[src/rtl/ram_pkg.sv]
// Shared RAM operation encoding, default widths and the one-op-per-cycle arbiter.
package ram_pkg;

    localparam int DEF_DATA_WIDTH = 8;
    localparam int DEF_ADDR_WIDTH = 4;

    typedef enum logic [1:0] {
        OP_IDLE  = 2'd0,
        OP_WRITE = 2'd1,
        OP_READ  = 2'd2
    } ram_op_e;

    // On a conflict the op that did not go last wins, so neither side starves.
    function automatic ram_op_e arbitrate(input logic wr_want, input logic rd_want,
                                          input ram_op_e last_op);
        if (wr_want && rd_want) return (last_op == OP_READ) ? OP_WRITE : OP_READ;
        if (wr_want)            return OP_WRITE;
        if (rd_want)            return OP_READ;
        return OP_IDLE;
    endfunction

endpackage

[src/rtl/ram_fifo_ctrl.sv]
// FIFO controller driving an external single-port synchronous RAM, with a
// registered output word prefetched from the RAM head.
module ram_fifo_ctrl
    import ram_pkg::*;
#(
    parameter int DATA_WIDTH = DEF_DATA_WIDTH,
    parameter int ADDR_WIDTH = DEF_ADDR_WIDTH
) (
    input  logic                  clk,
    input  logic                  rst,
    input  logic                  in_valid,
    output logic                  in_ready,
    input  logic [DATA_WIDTH-1:0] in_data,
    output logic                  out_valid,
    input  logic                  out_ready,
    output logic [DATA_WIDTH-1:0] out_data,
    output logic [ADDR_WIDTH:0]   level,
    output logic                  ram_we,
    output logic [ADDR_WIDTH-1:0] ram_addr,
    output logic [DATA_WIDTH-1:0] ram_din,
    input  logic [DATA_WIDTH-1:0] ram_dout
);

    localparam logic [ADDR_WIDTH:0] DEPTH_C = {1'b1, {ADDR_WIDTH{1'b0}}};

    logic [ADDR_WIDTH-1:0] wr_ptr_q, wr_ptr_d, rd_ptr_q, rd_ptr_d;
    logic [ADDR_WIDTH:0]   ram_cnt_q, ram_cnt_d;
    logic                  rd_inflight_q, rd_inflight_d;
    logic                  out_valid_q, out_valid_d;
    logic [DATA_WIDTH-1:0] out_data_q, out_data_d;
    ram_op_e               last_op_q, last_op_d, op;

    logic not_full, wr_want, rd_want;

    assign not_full = (ram_cnt_q != DEPTH_C);
    assign wr_want  = in_valid && not_full;
    // Only prefetch when the output slot will be free by the time data returns.
    assign rd_want  = (ram_cnt_q != '0) && !rd_inflight_q && (!out_valid_q || out_ready);
    assign op       = rst ? OP_IDLE : arbitrate(wr_want, rd_want, last_op_q);

    assign in_ready  = !rst && not_full && (!rd_want || last_op_q == OP_READ);
    assign ram_we    = (op == OP_WRITE);
    assign ram_addr  = ram_we ? wr_ptr_q : rd_ptr_q;
    assign ram_din   = in_data;
    assign out_valid = out_valid_q;
    assign out_data  = out_data_q;
    assign level     = ram_cnt_q + (ADDR_WIDTH+1)'(rd_inflight_q)
                                 + (ADDR_WIDTH+1)'(out_valid_q);

    always_comb begin
        wr_ptr_d      = wr_ptr_q;
        rd_ptr_d      = rd_ptr_q;
        ram_cnt_d     = ram_cnt_q;
        last_op_d     = last_op_q;
        rd_inflight_d = (op == OP_READ);
        out_valid_d   = out_valid_q;
        out_data_d    = out_data_q;
        case (op)
            OP_WRITE: begin
                wr_ptr_d  = wr_ptr_q + 1'b1;
                ram_cnt_d = ram_cnt_q + 1'b1;
                last_op_d = OP_WRITE;
            end
            OP_READ: begin
                rd_ptr_d  = rd_ptr_q + 1'b1;
                ram_cnt_d = ram_cnt_q - 1'b1;
                last_op_d = OP_READ;
            end
            default: ;
        endcase
        // A returning read always lands in a slot that is empty or being taken now.
        if (rd_inflight_q) begin
            out_data_d  = ram_dout;
            out_valid_d = 1'b1;
        end else if (out_valid_q && out_ready) begin
            out_valid_d = 1'b0;
        end
    end

    always_ff @(posedge clk) begin
        if (rst) begin
            wr_ptr_q      <= '0;
            rd_ptr_q      <= '0;
            ram_cnt_q     <= '0;
            last_op_q     <= OP_READ;
            rd_inflight_q <= 1'b0;
            out_valid_q   <= 1'b0;
            out_data_q    <= '0;
        end else begin
            wr_ptr_q      <= wr_ptr_d;
            rd_ptr_q      <= rd_ptr_d;
            ram_cnt_q     <= ram_cnt_d;
            last_op_q     <= last_op_d;
            rd_inflight_q <= rd_inflight_d;
            out_valid_q   <= out_valid_d;
            out_data_q    <= out_data_d;
        end
    end

endmodule

[config.mk]
export PLATFORM = asap7
export DESIGN_NAME = ram_fifo_ctrl
export DESIGN_NICKNAME = d
export VERILOG_FILES = /design/src/rtl/ram_pkg.sv /design/src/rtl/ram_fifo_ctrl.sv
export SDC_FILE = /design/constraint.sdc
export NUM_CORES = 1
export LEC_CHECK = 0
export BUFFER_PORTS_ARGS = -buffer_cell BUFx4_ASAP7_75t_R
export CAP_MARGIN = 20
export CORE_ASPECT_RATIO = 0.5
export CORE_MARGIN = 1.5
export CORE_UTILIZATION = 56
export CORNER = BC
export DETAILED_ROUTE_END_ITERATION = 10
export PLACE_DENSITY = 0.84
export SLEW_MARGIN = 20
export SYNTH_ARGS = -nofsm -noshare
export SYNTH_HDL_FRONTEND = slang
export SYNTH_SLANG_ARGS = --single-unit
[constraint.sdc]
# times in ps, capacitances in fF
create_clock -name clk -period 470 [get_ports clk]
set_clock_uncertainty 15 [all_clocks]
set_input_delay 94 -clock clk [delete_from_list [all_inputs] [get_ports clk]]
set_output_delay 94 -clock clk [all_outputs]
set_load 2 [all_outputs]
Word level (Yosys, flattened, before mapping)
Cells that the tools add are included.
{"block": "classes", "addsub": 6, "multipliers": 0, "div_mod_pow": 0, "magnitude_cmp": 0, "eq_ne": 4, "shifts": 0, "muxes": 19, "n_bitwise": 0, "reduce_logical": 16}
{"cell": "$mux W2", "count": 8}
{"cell": "$add A5 B1 Y5", "count": 2}
{"cell": "$pmux W5 S2", "count": 1}
{"cell": "$add A4 B1 Y4 const B", "count": 2}
{"cell": "$mux W1", "count": 8}
{"cell": "$logic_and A1 B1 Y1", "count": 7}
{"cell": "$add A5 B1 Y5 const B", "count": 1}
{"cell": "$ne A5 B5 Y1 const B", "count": 1}
{"cell": "$reduce_bool A5 Y1", "count": 1}
{"cell": "$sub A5 B1 Y5 const B", "count": 1}
{"cell": "$eq A2 B2 Y1 const B", "count": 2}
{"cell": "$logic_not A1 Y1", "count": 4}
{"cell": "$mux W4", "count": 1}
{"cell": "$pmux W2 S2", "count": 1}
{"cell": "$reduce_bool A2 Y1", "count": 2}
{"cell": "$eq A2 B1 Y1 const B", "count": 1}
{"cell": "$logic_or A1 B1 Y1", "count": 2}
{"block": "totals", "ff_bits": 25, "latchBits": 0, "ram_bits": 0, "rom_bits": 0, "in_bits": 20, "output_inout_bits": 28, "word_cells": 52, "mem_count": 0}

Depth between registers and ports, before layout
Gate-level depths: netlist (run 1).
{"block": "logic_depth", "ltp_word": 14, "ltp_mapped": 11, "depth_no_buf": 10}

Worst setup path after synthesis (run 1)
Ideal clock, no wire load.
{"block": "synth_path", "kind": "input port to flip-flop", "startpoint": "in rst", "endpoint": "reg ram_cnt_q[3]", "setup_time_ps": 15.4, "arrival_time_ps": 296.5, "t_required_ps": 439.6, "path_slack_ps": 143.1, "path_stages": 11, "n_path_buf": 1, "path_cell_list": "BUFx2 INVx1 AND2x2 AND3x1 FAx1 INVx1 FAx1 INVx1 AND4x2 OR4x1 NAND2x1"}
{"block": "synth_via", "elab_chain_cells": 3, "word_cells_on_any_way": 5, "classes_between": "2 x eq/ne; 2 x mux; 1 x reduce/logical"}
{"element": "from (decl)", "line": "ram_fifo_ctrl.sv:10", "text": "input logic rst,"}
{"element": "$mux W2", "line": "ram_fifo_ctrl.sv:39", "text": "assign op = rst ? OP_IDLE : arbitrate(wr_want, rd_want, last_op_q);"}
{"element": "$eq A2 B2 Y1 / $eq A2 B1 Y1 (equally long branches)", "line": "ram_fifo_ctrl.sv:58", "text": "case (op)"}
{"element": "$pmux W5 S2 / $reduce_bool A2 Y1 (equally long branches)"}
{"element": "to (signal assigned)", "line": "ram_fifo_ctrl.sv:92", "text": "ram_cnt_q <= ram_cnt_d;"}
{"element": "to (decl)", "line": "ram_fifo_ctrl.sv:27", "text": "logic [ADDR_WIDTH:0] ram_cnt_q, ram_cnt_d;"}
Parallel ways exist; a longest one is shown, timed or not.
A chain may end at the register's enable or synchronous reset.

Worst setup path in the final report (run 1)
{"block": "layout_path", "startpoint": "reg rd_inflight_q", "endpoint": "out level[4]"}
{"block": "layout_via", "elab_chain_cells": 2}
{"element": "from (decl)", "line": "ram_fifo_ctrl.sv:28", "text": "logic rd_inflight_q, rd_inflight_d;"}
{"element": "from (signal assigned)", "line": "ram_fifo_ctrl.sv:94", "text": "rd_inflight_q <= rd_inflight_d;"}
{"element": "$add A5 B1 Y5", "line": "ram_fifo_ctrl.sv:47", "text": "assign level = ram_cnt_q + (ADDR_WIDTH+1)'(rd_inflight_q)"}
{"element": "$add A5 B1 Y5", "line": "ram_fifo_ctrl.sv:48", "text": "+ (ADDR_WIDTH+1)'(out_valid_q);"}
{"element": "to (decl)", "line": "ram_fifo_ctrl.sv:17", "text": "output logic [ADDR_WIDTH:0] level,"}
No other way between the ends.

==> results of run 1 <==
-- stage by stage --
step,utilization [%],setup slack (ps),hold slack (ps)
after floorplan,-,143,20.9
after global placement,66.8,113,22.0
after detailed placement,66.8,107,22.2
after CTS,68.1,97.5,23.6
after global routing,68.1,85.6,25.3
final,68.1,97.4,23.2
-- cell families (layout without fill, tap and decap cells) --
group	count (synthesis)	in the layout
and+or+nand+nor	55	55
xor gates and xnor gates	6	6
AOI/OAI and AO/OA	31	31
buffers and inverters	43	62
adders and majority gates	3	3
DFF	25	25
-- cell usage in the layout, fill, tap and decap left out, types with 2 or more instances in the layout --
cell,instances
AND2x2_ASAP7_75t_R,8
AND2x4_ASAP7_75t_R,3
AND3x1_ASAP7_75t_R,6
AND4x1_ASAP7_75t_R,3
AND4x2_ASAP7_75t_R,3
AND5x1_ASAP7_75t_R,2
AO21x1_ASAP7_75t_R,3
AOI21x1_ASAP7_75t_R,4
BUFx2_ASAP7_75t_R,3
BUFx4_ASAP7_75t_R,31
DFFHQNx1_ASAP7_75t_R,25
FAx1_ASAP7_75t_R,3
INVx1_ASAP7_75t_R,26
NAND2x1_ASAP7_75t_R,8
NOR2x1_ASAP7_75t_R,6
OA211x2_ASAP7_75t_R,10
OA21x2_ASAP7_75t_R,5
OAI21x1_ASAP7_75t_R,5
OR2x2_ASAP7_75t_R,10
OR4x1_ASAP7_75t_R,3
XNOR2x2_ASAP7_75t_R,4
XOR2x2_ASAP7_75t_R,2
-- routing by layer --
metal / vias to the layer above / track usage [%] / wire length [µm]
M1: 555 / - / -
M2: 689 / 12.4 / 148
M3: 76 / 10.1 / 156
M4: 26 / 2.07 / 31
M5: 0 / 1.56 / 12
M6: 0 / 0 / 0
M7: - / 0 / 0
-- report_power, final --
| part | total [µW] | switching (µW) | internal [µW] |
|---|---|---|---|
| sequential | 150 | 25.1 | 125 |
| combinational | 237 | 109 | 128 |
| clock | 48.5 | 25.3 | 23.2 |
-- area by class of cell --
class	count	area (µm²)
inverter	27	1.22
tap	30	0.875
clock buffer	4	0.452
fill	176	11.1
timing repair buffer	31	3.16
multi-input combinational	95	10.7
sequential	25	7.29
-- flip-flops by register name, summed over array words and instances, names as in the netlist --
signal         flops
out_data           8
ram_cnt_q          5
rd_ptr_q           4
wr_ptr_q           4
last_op_q          2
out_valid          1
rd_inflight_q      1
-- final timing paths --
path	to	slack, ps	cells past startpoint
hold reg to reg	last_op_q[1]	23	1
setup reg to reg	ram_cnt_q[3]	163	10
hold / removal	last_op_q[1]	23	1
setup / recovery	level[4]	97	6
==> results.txt, run 1 <==
The run finished with clean final reports. The CTS clock-pin slew for the worst setup and hold paths came out at 33 ps. After synthesis, the most frequently instantiated cells are INVx1_ASAP7_75t_R (26), DFFHQNx1_ASAP7_75t_R (25), BUFx2_ASAP7_75t_R (12). Dividing the detail-routed wire length by the instance count gives 1.65 µm.

The worst setup path is launched from a flip-flop. The residual antenna-violating net count after detailed routing was 0. The most used flip-flop cell after synthesis was DFFHQNx1_ASAP7_75t_R. The number of nets handed over by synthesis was 186. The post-synthesis xor/xnor area fraction is 4.64%, and the fraction of the mapped netlist area in simple logic gates is 26.3%.

Setup repair after global routing left no endpoint under its margin. In this run the worst setup path begins at rd_inflight_q. Summed over all cells, the static leakage comes to 0.0158 µW. The maximum operating frequency was 2680 MHz; the top-area cell type share of the netlist area was 35.1%.

Entering global routing, the biggest net connects 19 pins. The critical path in this run is classified as flip-flop to output port. The tools report the count of placed standard cells in the final layout, fillers left out as 212. The origin of the critical flop-to-flop path was ram_cnt_q[2]. The worst setup path is captured at an output port.

The tools report the number of max-cap violations as 0. At the pin with the least slew margin, the transition time is 83.1 ps. The final hold violation count was 0.

Of all cell types, the one taking the most synthesized area is DFFHQNx1_ASAP7_75t_R. Traced cell by cell, the critical path runs through INVx1 -> FAx1 -> OR3x1 -> NOR2x1 -> XNOR2x2 -> BUFx4. The largest stage delay on the critical path was 64 ps. The maximum ir drop on the vdd rail came out at 4.40 mV. Mean post-synth cell area: 0.127 µm².

The net count of the finished layout is 206. Clock tree synthesis inserted a total of 3 buffers. Routability-driven placement finished with a final weighted congestion of 0.495. The tools report the cell area after synthesis as 20.7 µm². The tools report the total detailed-routing wirelength as 349 µm. At the later pin of the worst-skew pair, clock insertion delay measures 38 ps. The number of pins with negative max-slew slack in the final report was 0; the count of state elements after synthesis was 25.

The async set-reset flop share out of synthesis is 0%, and the die outline width is 11.6 µm. The core region is 34.8 µm². Global routing finished with a remaining overflow of 0.

For this design, the slowest cell found on the critical path is DFFHQNx1_ASAP7_75t_R. The die is 7.30 µm tall. Counting tap cells, the placed design contains a total of 208 instances. By area, the combinational part of the netlist is dominated by simple AND/OR/NAND/NOR gates.

Gates resized during post-CTS repair numbered 0. TritonCTS built the clock tree. After synthesis, the cell types taking the most area are DFFHQNx1_ASAP7_75t_R (35%), OA211x2_ASAP7_75t_R (5.6%), INVx1_ASAP7_75t_R (5.5%). For this design, the CTS-stage hold fixing added 0 buffers. The post-synthesis to final-layout area growth was 14.2%; the number of standard cells after synthesis was 163. Global routing used 5.38% of the available tracks. At the worst endpoint, the arrival time is 264 ps. For this configuration, the core starts out at a cell density of 59.7%. Pin placement for this block handled 48 I/O pins.

Power spread over the standard cell area amounts to 18400 nW/µm². The number of standard-cell rows in the floorplan is 15, and the overall die area is 84.8 µm². The routed layout has 1346 vias.

The DRC violations left was 0; the worst-path maximum fanout was 11. The most common cell in the synthesized netlist is INVx1_ASAP7_75t_R. The tools report the placed cell area as 23.2 µm². In this run the most critical hold path is launched from last_op_q[1]. The cell chosen for the clock root was BUFx2_ASAP7_75t_R.

The clock net in this run drives a total of 25 sinks. Among cell families on the critical path, the largest total delay comes from flip-flops. After clock tree synthesis, the setup repair step added 0 buffers.

Dividing the detail-routed via count by the number of cells gives 6.35. CTS H-tree depth: 1. The logs give 1 for the count of yosys warnings during synthesis and 1252 for the via count of the first global-routing pass. Post-synthesis share of cell area spent on full adders, half adders and majority gates: 2.95%. The fraction of the cycle the final worst path needs came out at 79.3%.

Measured against its own limit, the worst slew margin works out to 74.0%. After routing, the total negative slack on setup checks comes to 0 ps. The DRC violation total after the first TritonRoute iteration came out at 40.

Setup violations remaining at the end of the flow were counted as 0. The number of buffer cells added on primary ports is 31. For the sequential share of the synthesized area, the log shows 35.1%. For the worst setup path, the data required time is 361 ps.

The final critical path time including I/O delays and setup is 373 ps. The run gives 0 as the diode insertion count for antenna repair. The tightest min-delay check is of the flip-flop to flip-flop type. The ratio of cells with drive above 1 in the final layout works out to 47.3%. The first global-routing pass estimated 592 µm of wire. The total power consumption of the routed design came out at 435 µW.

The compound-gate portion of the synthesized area works out to 17.6%. With fillers left out, the area of the finished cells amounts to 23.7 µm². The critical path contains buffers and inverters numbering 2 combined.

In this run the deepest clock path goes through 2 buffers. The half-perimeter wire length after placement came out at 273 µm. The logs give 32 for the number of library cell types mapped by synthesis and 3 for the number of search-and-repair iterations in the first detailed-routing pass.
Note: power is estimated with default switching activity, not from simulation.
==> run 2, diff against run 1 <==
CORE_UTILIZATION = 52   (was 56)
PLACE_DENSITY = 0.79   (was 0.84)
clock period = 360 ps   (was 470 ps; I/O delays follow)
==> run 2 against run 1 <==
  * Combinational power rose by 31%
  * Clock power rose by 71%
  * Setup slack got worse by 76 ps
  * Die area rose by 5.1%
  * Global-route usage fell by 0.36 points
  * Sequential power rose by 31%
  * First-iteration DRC count fell by 7.5%
  * Power rose by 36%
  * Worst hold slack improved by 1.2 ps
  * Routed wire length rose by 3.4%
==> results.txt, run 2 (same netlist as run 1, synthesis figures left out) <==
Buffers inserted to repair hold after CTS numbered 0. The tree is rooted in a BUFx2_ASAP7_75t_R. Summed over all cells, the static leakage comes to 0.0161 µW.

The die boundary height is 7.47 µm, and the M2 usage is 12.2%. The count of endpoints failing setup in the final report is 0. The worst setup path is launched from a flip-flop. The die is 11.9 µm wide. The tools report the data arrival time of the critical path as 251 ps. The count of placed standard cells in the final layout, fillers left out was 215.

The worst register-to-register path has a depth of 10. The average via count per standard cell works out to 6.35. In the global route stage, M3 resource usage came out at 8.86%.

The clock reaches the later pin of the worst-skew pair after 38 ps. The worst-path maximum fanout came out at 13. After clock tree synthesis, the clock-pin slew on the worst setup and hold paths is 34 ps. The internal power of the cells totals 379 µW.

The run gives 212 µW as the switching power total. The pin count of the biggest net entering global routing is 18, and the ratio of cells with drive above 1 in the final layout is 48.1%. The total power density per cell area was 24500 nW/µm². The library cells used most frequently in the layout, excluding fill and tap cells, are BUFx4_ASAP7_75t_R (31), INVx1_ASAP7_75t_R (25), DFFHQNx1_ASAP7_75t_R (25). Buffers added to address setup during post-CTS repair amount to 0.

Pin placement for this block handled 48 I/O pins. On the critical path, the stage with the largest delay is an instance of DFFHQNx1_ASAP7_75t_R. Type of the worst setup path: flip-flop to output port.

The routed layout has 1366 vias. Adding up every negative setup slack in the final design gives 0 ps. The finished cells cover 24.1 µm². After detailed routing, the average wire length per cell comes to 1.68 µm. The post-route core utilization is 62.5%, and the via count of the first global-routing pass is 1269.

The first-pass GRT wire length is 593 µm, and the DRC violation total after the first TritonRoute iteration is 37. The floorplan has 16 rows. The hold-critical path depth is 1. The worst setup path is captured at an output port. Timing would allow up to 2960 MHz.

The logs give 5.90 mV for the maximum ir drop on the vdd rail and 0 for the number of pins with negative max-slew slack in the final report. The tools report the headroom to the max-slew limit as 80.3%. Across the run, the number of max-cap violations was 0.

In this run, the combinational gates consume 52.7% of the power. The core region is 38.5 µm². The overall die area is 89.1 µm². Family with the most delay on the worst path: simple AND/OR/NAND/NOR gates. The final weighted congestion of routability-driven global placement came out at 0.490. Number of fill cells in the layout: 210.

For the number of sinks handled by clock tree synthesis, the log shows 25. Once detail routing completed, the nets flagged for antenna violations numbered 0. In this run the most critical hold path is launched from last_op_q[1]. The aggregate global routing overflow was 0; the DRC violations left was 0. Summing internal, switching and leakage power gives 590 µW. The fraction of the cycle the final worst path needs is 94.0%. Buffers inserted during clock tree synthesis total 3. For the pin with the worst max-slew slack, the measured transition is 63.1 ps. The required time of the critical path is 273 ps.

Placed cell area: 23.4 µm². The kind of path behind the tightest hold check was flip-flop to flip-flop. TritonCTS built the clock tree. The post-cts gate resize count was 0; the flip-flop count of the largest register after layout was 8.

The global-route usage over all layers is 5.02%. The tools report the origin of the critical flop-to-flop path as ram_cnt_q[2]. For this run, the detailed router's first-pass iteration total came to 2. CTS H-tree depth: 1.

The most frequent standard cell in the layout excluding fill and tap cells was BUFx4_ASAP7_75t_R. In this run the worst setup path begins at ram_cnt_q[2]. Global routing consumed, on the M4 layer, 2.06% of the routing resources. After detailed placement, the design holds a cell count of 211. The maximum root-to-sink buffer count was 2; the fraction of power spent switching nets was 35.9%. The routed design has 361 µm of wire. The flow ran to the end, and the final reports show no timing, DRC or antenna violations.

Compared with the post-synthesis result, the final layout area differs by 16.0%. Input and output buffers added on the ports amount to 31. The proportion of power drawn by flip-flops and latches is 33.3%, and the part of the total power dissipated in the clock network is 14.0%.

The net count reported at finish is 207, and the count of cell instances traversed by the critical path is 7. The largest stage delay on the critical path was 62 ps. Diode insertion count for antenna repair: 0. Setup repair after global routing left no endpoint under its margin. The critical path goes through AND4x2 -> AO211x2 -> NAND3x2 -> INVx4 -> AND2x4 -> AOI21x1 -> BUFx4.

The critical path contains buffers and inverters numbering 2 combined. The worst path in the final design needs a cycle of 338 ps, including I/O delays and setup. For this configuration, the core starts out at a cell density of 53.9%. Most heavily used metal layer in global routing: M2.

The half-perimeter wire length after placement was 281 µm; the final hold violation count was 0.
run 2: changes by cell type in the layout (fill, tap and decap cells not counted):
cell                change
BUFx24_ASAP7_75t_R      +1
BUFx12_ASAP7_75t_R      -1
INVx2_ASAP7_75t_R       +1
INVx1_ASAP7_75t_R       -1
BUFx3_ASAP7_75t_R       +1
run 2: power by group through the flow:
stage	Clock (µW)	Combinational [µW]	Sequential (µW)
detailed placement	0	311	201
finish	82.7	311	196
floorplan	0	265	182
global placement	0	308	200
global route	86.0	324	199
CTS	83.5	313	196
run 2: per-layer routing:
metal  wire length [µm]  part of all wire, %  vias to the layer above
M1                    -                    -                      557
M2                  148                   41                      704
M3                  155                   43                       74
M4                   43                   12                       31
M5                   14                  3.9                        0
M6                    0                    0                        0
M7                    0                    0                        -
run 2: final cells by class:
type,count,area [µm²],share of cell area (%)
multi-input combinational,95,10.7,44.4
sequential,25,7.29,30.3
timing repair buffer,32,3.25,13.5
inverter,27,1.24,5.15
tap,32,0.933,3.88
clock buffer,4,0.656,2.73
run 2: path summary, 6_finish.rpt:
check	end	slack [ps]
setup reg to reg	ram_cnt_q[3]	56
setup / recovery	ram_addr[2]	22
hold reg to reg	last_op_q[1]	24
hold / removal	last_op_q[1]	24
run 2: stage by stage:
| stage | hold slack [ps] | worst slack, ps |
|---|---|---|
| global route | 26.3 | 12.8 |
| floorplan | 20.9 | 55.1 |
| CTS | 24.9 | 8.05 |
| global placement | 23.3 | 49.2 |
| finish | 24.5 | 21.6 |
| detailed placement | 23.5 | 45.7 |
==> run 3, diff against run 2 <==
==> constraint.sdc (replaced) <==
# times in ps, capacitances in fF
create_clock -name clk -period 360 [get_ports clk]
set_clock_uncertainty 15 [all_clocks]
set_input_delay 18 -clock clk [delete_from_list [all_inputs] [get_ports clk]]
set_output_delay 18 -clock clk [all_outputs]
set_load 2 [all_outputs]
==> run 3 against run 2 <==
  * Combinational power about the same
  * Count of clock-buffer cells in the layout is the same
  * Sequential power barely moved
  * Global-route usage is 0.11 points lower
  * Final cell count up 2.3%
  * Clock power down 44%
  * Fmax grew 13%
  * Die area unchanged
  * Critical path type is now flip-flop to flip-flop
  * Largest cell class unchanged
==> results.txt, run 3 (same netlist as run 1, synthesis figures left out) <==
The aggregate global routing overflow was 0. The floorplan step defined a core boundary enclosing 38.5 µm². Setup violations remaining at the end of the flow were counted as 0.

The total detailed-routing wirelength was 348 µm. The M3 wire length came out at 145 µm. The number of pins with negative max-slew slack in the final report is 0.

For hold timing, the worst endpoint is out_valid. The filler cells instantiated in the layout total 210. Clock-pin slew was measured on the worst setup and hold paths at 31 ps.

Wire segments on M4 add up to 42 µm in the final route. TritonCTS built the clock tree. The detailed-routing wirelength on M2 came out at 143 µm. The count of cells in the finished layout, fillers not included, comes to 220. The run finished with clean final reports. 48 I/O pins were placed. At the end of the flow, the number of nets in the layout was 212. Relative to the synthesized area, the layout overhead comes to 15.9%.

Kind of path behind the tightest hold check: input port to flip-flop. The top layer reached by signal wires is M5. Dividing total power by cell area gives a power density of 22900 nW/µm². The register with the most flip-flops in the layout has 8 of them.

The initialized floorplan defines 16 standard-cell rows. The maximum root-to-sink buffer count is 2, and the overall die area is 89.1 µm². Using the TritonRoute via totals, the vias-per-cell ratio works out to 6.29.

The worst hold path passes through 4 cells. Element type at the critical path end: a flip-flop. The die outline width was 11.9 µm; the final sum of negative setup slack was 0 ps.

In this run the most critical hold path is launched from out_ready. The depth of the worst register-to-register path came out at 10. The fraction of the cycle the final worst path needs came out at 83.3%. In the routed design, unresolved DRC markers number 0.

Entering global routing, the biggest net connects 18 pins. The final hold violation count came out at 0. After detailed routing, the average wire length per cell comes to 1.58 µm.

The library cells used most frequently in the layout, excluding fill and tap cells, are BUFx4_ASAP7_75t_R (31), INVx1_ASAP7_75t_R (26), DFFHQNx1_ASAP7_75t_R (25). The detail route stage leaves a number of antenna-violating nets equal to 0. The CTS H-tree depth is 1, and the placed cell area is 23.4 µm². Post-CTS timing repair inserted 0 buffers for setup. Buffers inserted to repair hold after CTS numbered 5. The logs give 4.91% for the global-route usage over all layers and 316 ps for the data arrival time of the critical path. The first global-routing pass estimated 579 µm of wire.

TritonCTS created 3 clock buffers. The die boundary height was 7.47 µm; the headroom to the max-slew limit was 80.6%. IR analysis of the VDD net gives a maximum drop of 6.23 mV. The clock net in this run drives a total of 25 sinks. Across all hold checks on the routed design, the worst slack comes to 4.26 ps. The clock insertion delay at the later pin of the skew report came out at 37 ps. In this run the critical register-to-register path is captured at ram_cnt_q[3]. The critical path in this run is classified as flip-flop to flip-flop. Setup repair after global routing left no endpoint under its margin. The worst-path maximum fanout came out at 7. In this run the critical register-to-register path is launched from ram_cnt_q[3]. The post-route core utilization is 62.5%, and the required time of the critical path is 376 ps. Derived from the worst setup path, the maximum achievable clock frequency is 3330 MHz.

The most frequent standard cell in the layout excluding fill and tap cells was BUFx4_ASAP7_75t_R. Counting I/O delays and the setup requirement, the final critical path takes 300 ps. The number of cells after detailed placement is 211, and the number of buffer cells added on primary ports is 31. The tree is rooted in a BUFx2_ASAP7_75t_R. Summed over all cells, the static leakage comes to 0.0159 µW. The count of vias placed by the detailed router came out at 1383. The sequential cells in the finished layout cover a total of 7.29 µm².

The logs give 0 for the number of max-cap violations and 0.492 for the final weighted congestion of routability-driven global placement. The diode insertion count for antenna repair came out at 0. The tools report the final design area excluding fillers as 24.0 µm². The number of search-and-repair iterations in the first detailed-routing pass is 2, and the post-cts gate resize count is 0.

For the via count of the first global-routing pass, the log shows 1314. The ratio of cells with drive above 1 in the final layout was 48.9%. STA classifies the critical path startpoint as a flip-flop. The multi-input combinational cells in the finished layout cover a total of 10.7 µm². Summed over all nets, the half-perimeter wirelength after detailed placement is 275 µm. After the first detailed-routing iteration, the DRC count stood at 12. Once the floorplan was initialized, standard cells occupied 53.9% of the core. The register-to-register path setup slack is 60 ps, and the measured slew at the worst slew-check pin is 61.9 ps.
## run 3: routing by layer
metal	vias to the layer above	track usage, %
M3	67	8.58
M6	0	0
M2	716	11.7
M7	-	0
M5	0	1.72
M4	33	2.15
M1	567	-
## run 3: worst max path at each step
stage / from / to / slack (ps) / cells after the start
finish: ram_cnt_q[3] / ram_cnt_q[3] / 60 / 10
global route: ram_cnt_q[3] / ram_cnt_q[3] / 48 / 10
CTS: ram_cnt_q[3] / ram_cnt_q[3] / 60 / 10
detailed placement: ram_cnt_q[3] / ram_cnt_q[3] / 59 / 10
global placement: ram_cnt_q[3] / ram_cnt_q[3] / 64 / 10
floorplan: ram_cnt_q[3] / ram_cnt_q[3] / 80 / 11
## run 3: area by class of cell
type	count	area share [%]
multi-input cells	95	44.5
flip-flops and latches	25	30.3
repair buffers	37	15.0
inverters	27	5.09
well taps	32	3.88
clock buffers	4	1.21
## run 3: stage by stage
stage          total power (µW)  worst slack [ps]
2_1_floorplan               447              79.8
3_3_place_gp                508              63.7
3_5_place_dp                510              58.8
4_1_cts                     555              59.6
5_1_grt                     572              48.3
6_report                    551              59.9
## run 3: report_power, final
part | switching (µW) | internal, µW | total (µW)
logic | 141 | 168 | 309
registers | 33.0 | 163 | 196
clock network | 31.4 | 15.0 | 46.3
## run 3: critical path: stages, from the launching register on
cell                  delay [ps]
DFFHQNx1_ASAP7_75t_R          60
AND4x2_ASAP7_75t_R            30
OR4x2_ASAP7_75t_R             40
AND3x1_ASAP7_75t_R            25
FAx1_ASAP7_75t_R              24
INVx1_ASAP7_75t_R             15
FAx1_ASAP7_75t_R              22
INVx1_ASAP7_75t_R              9
AND4x2_ASAP7_75t_R            15
OR4x1_ASAP7_75t_R             27
NAND2x1_ASAP7_75t_R            8
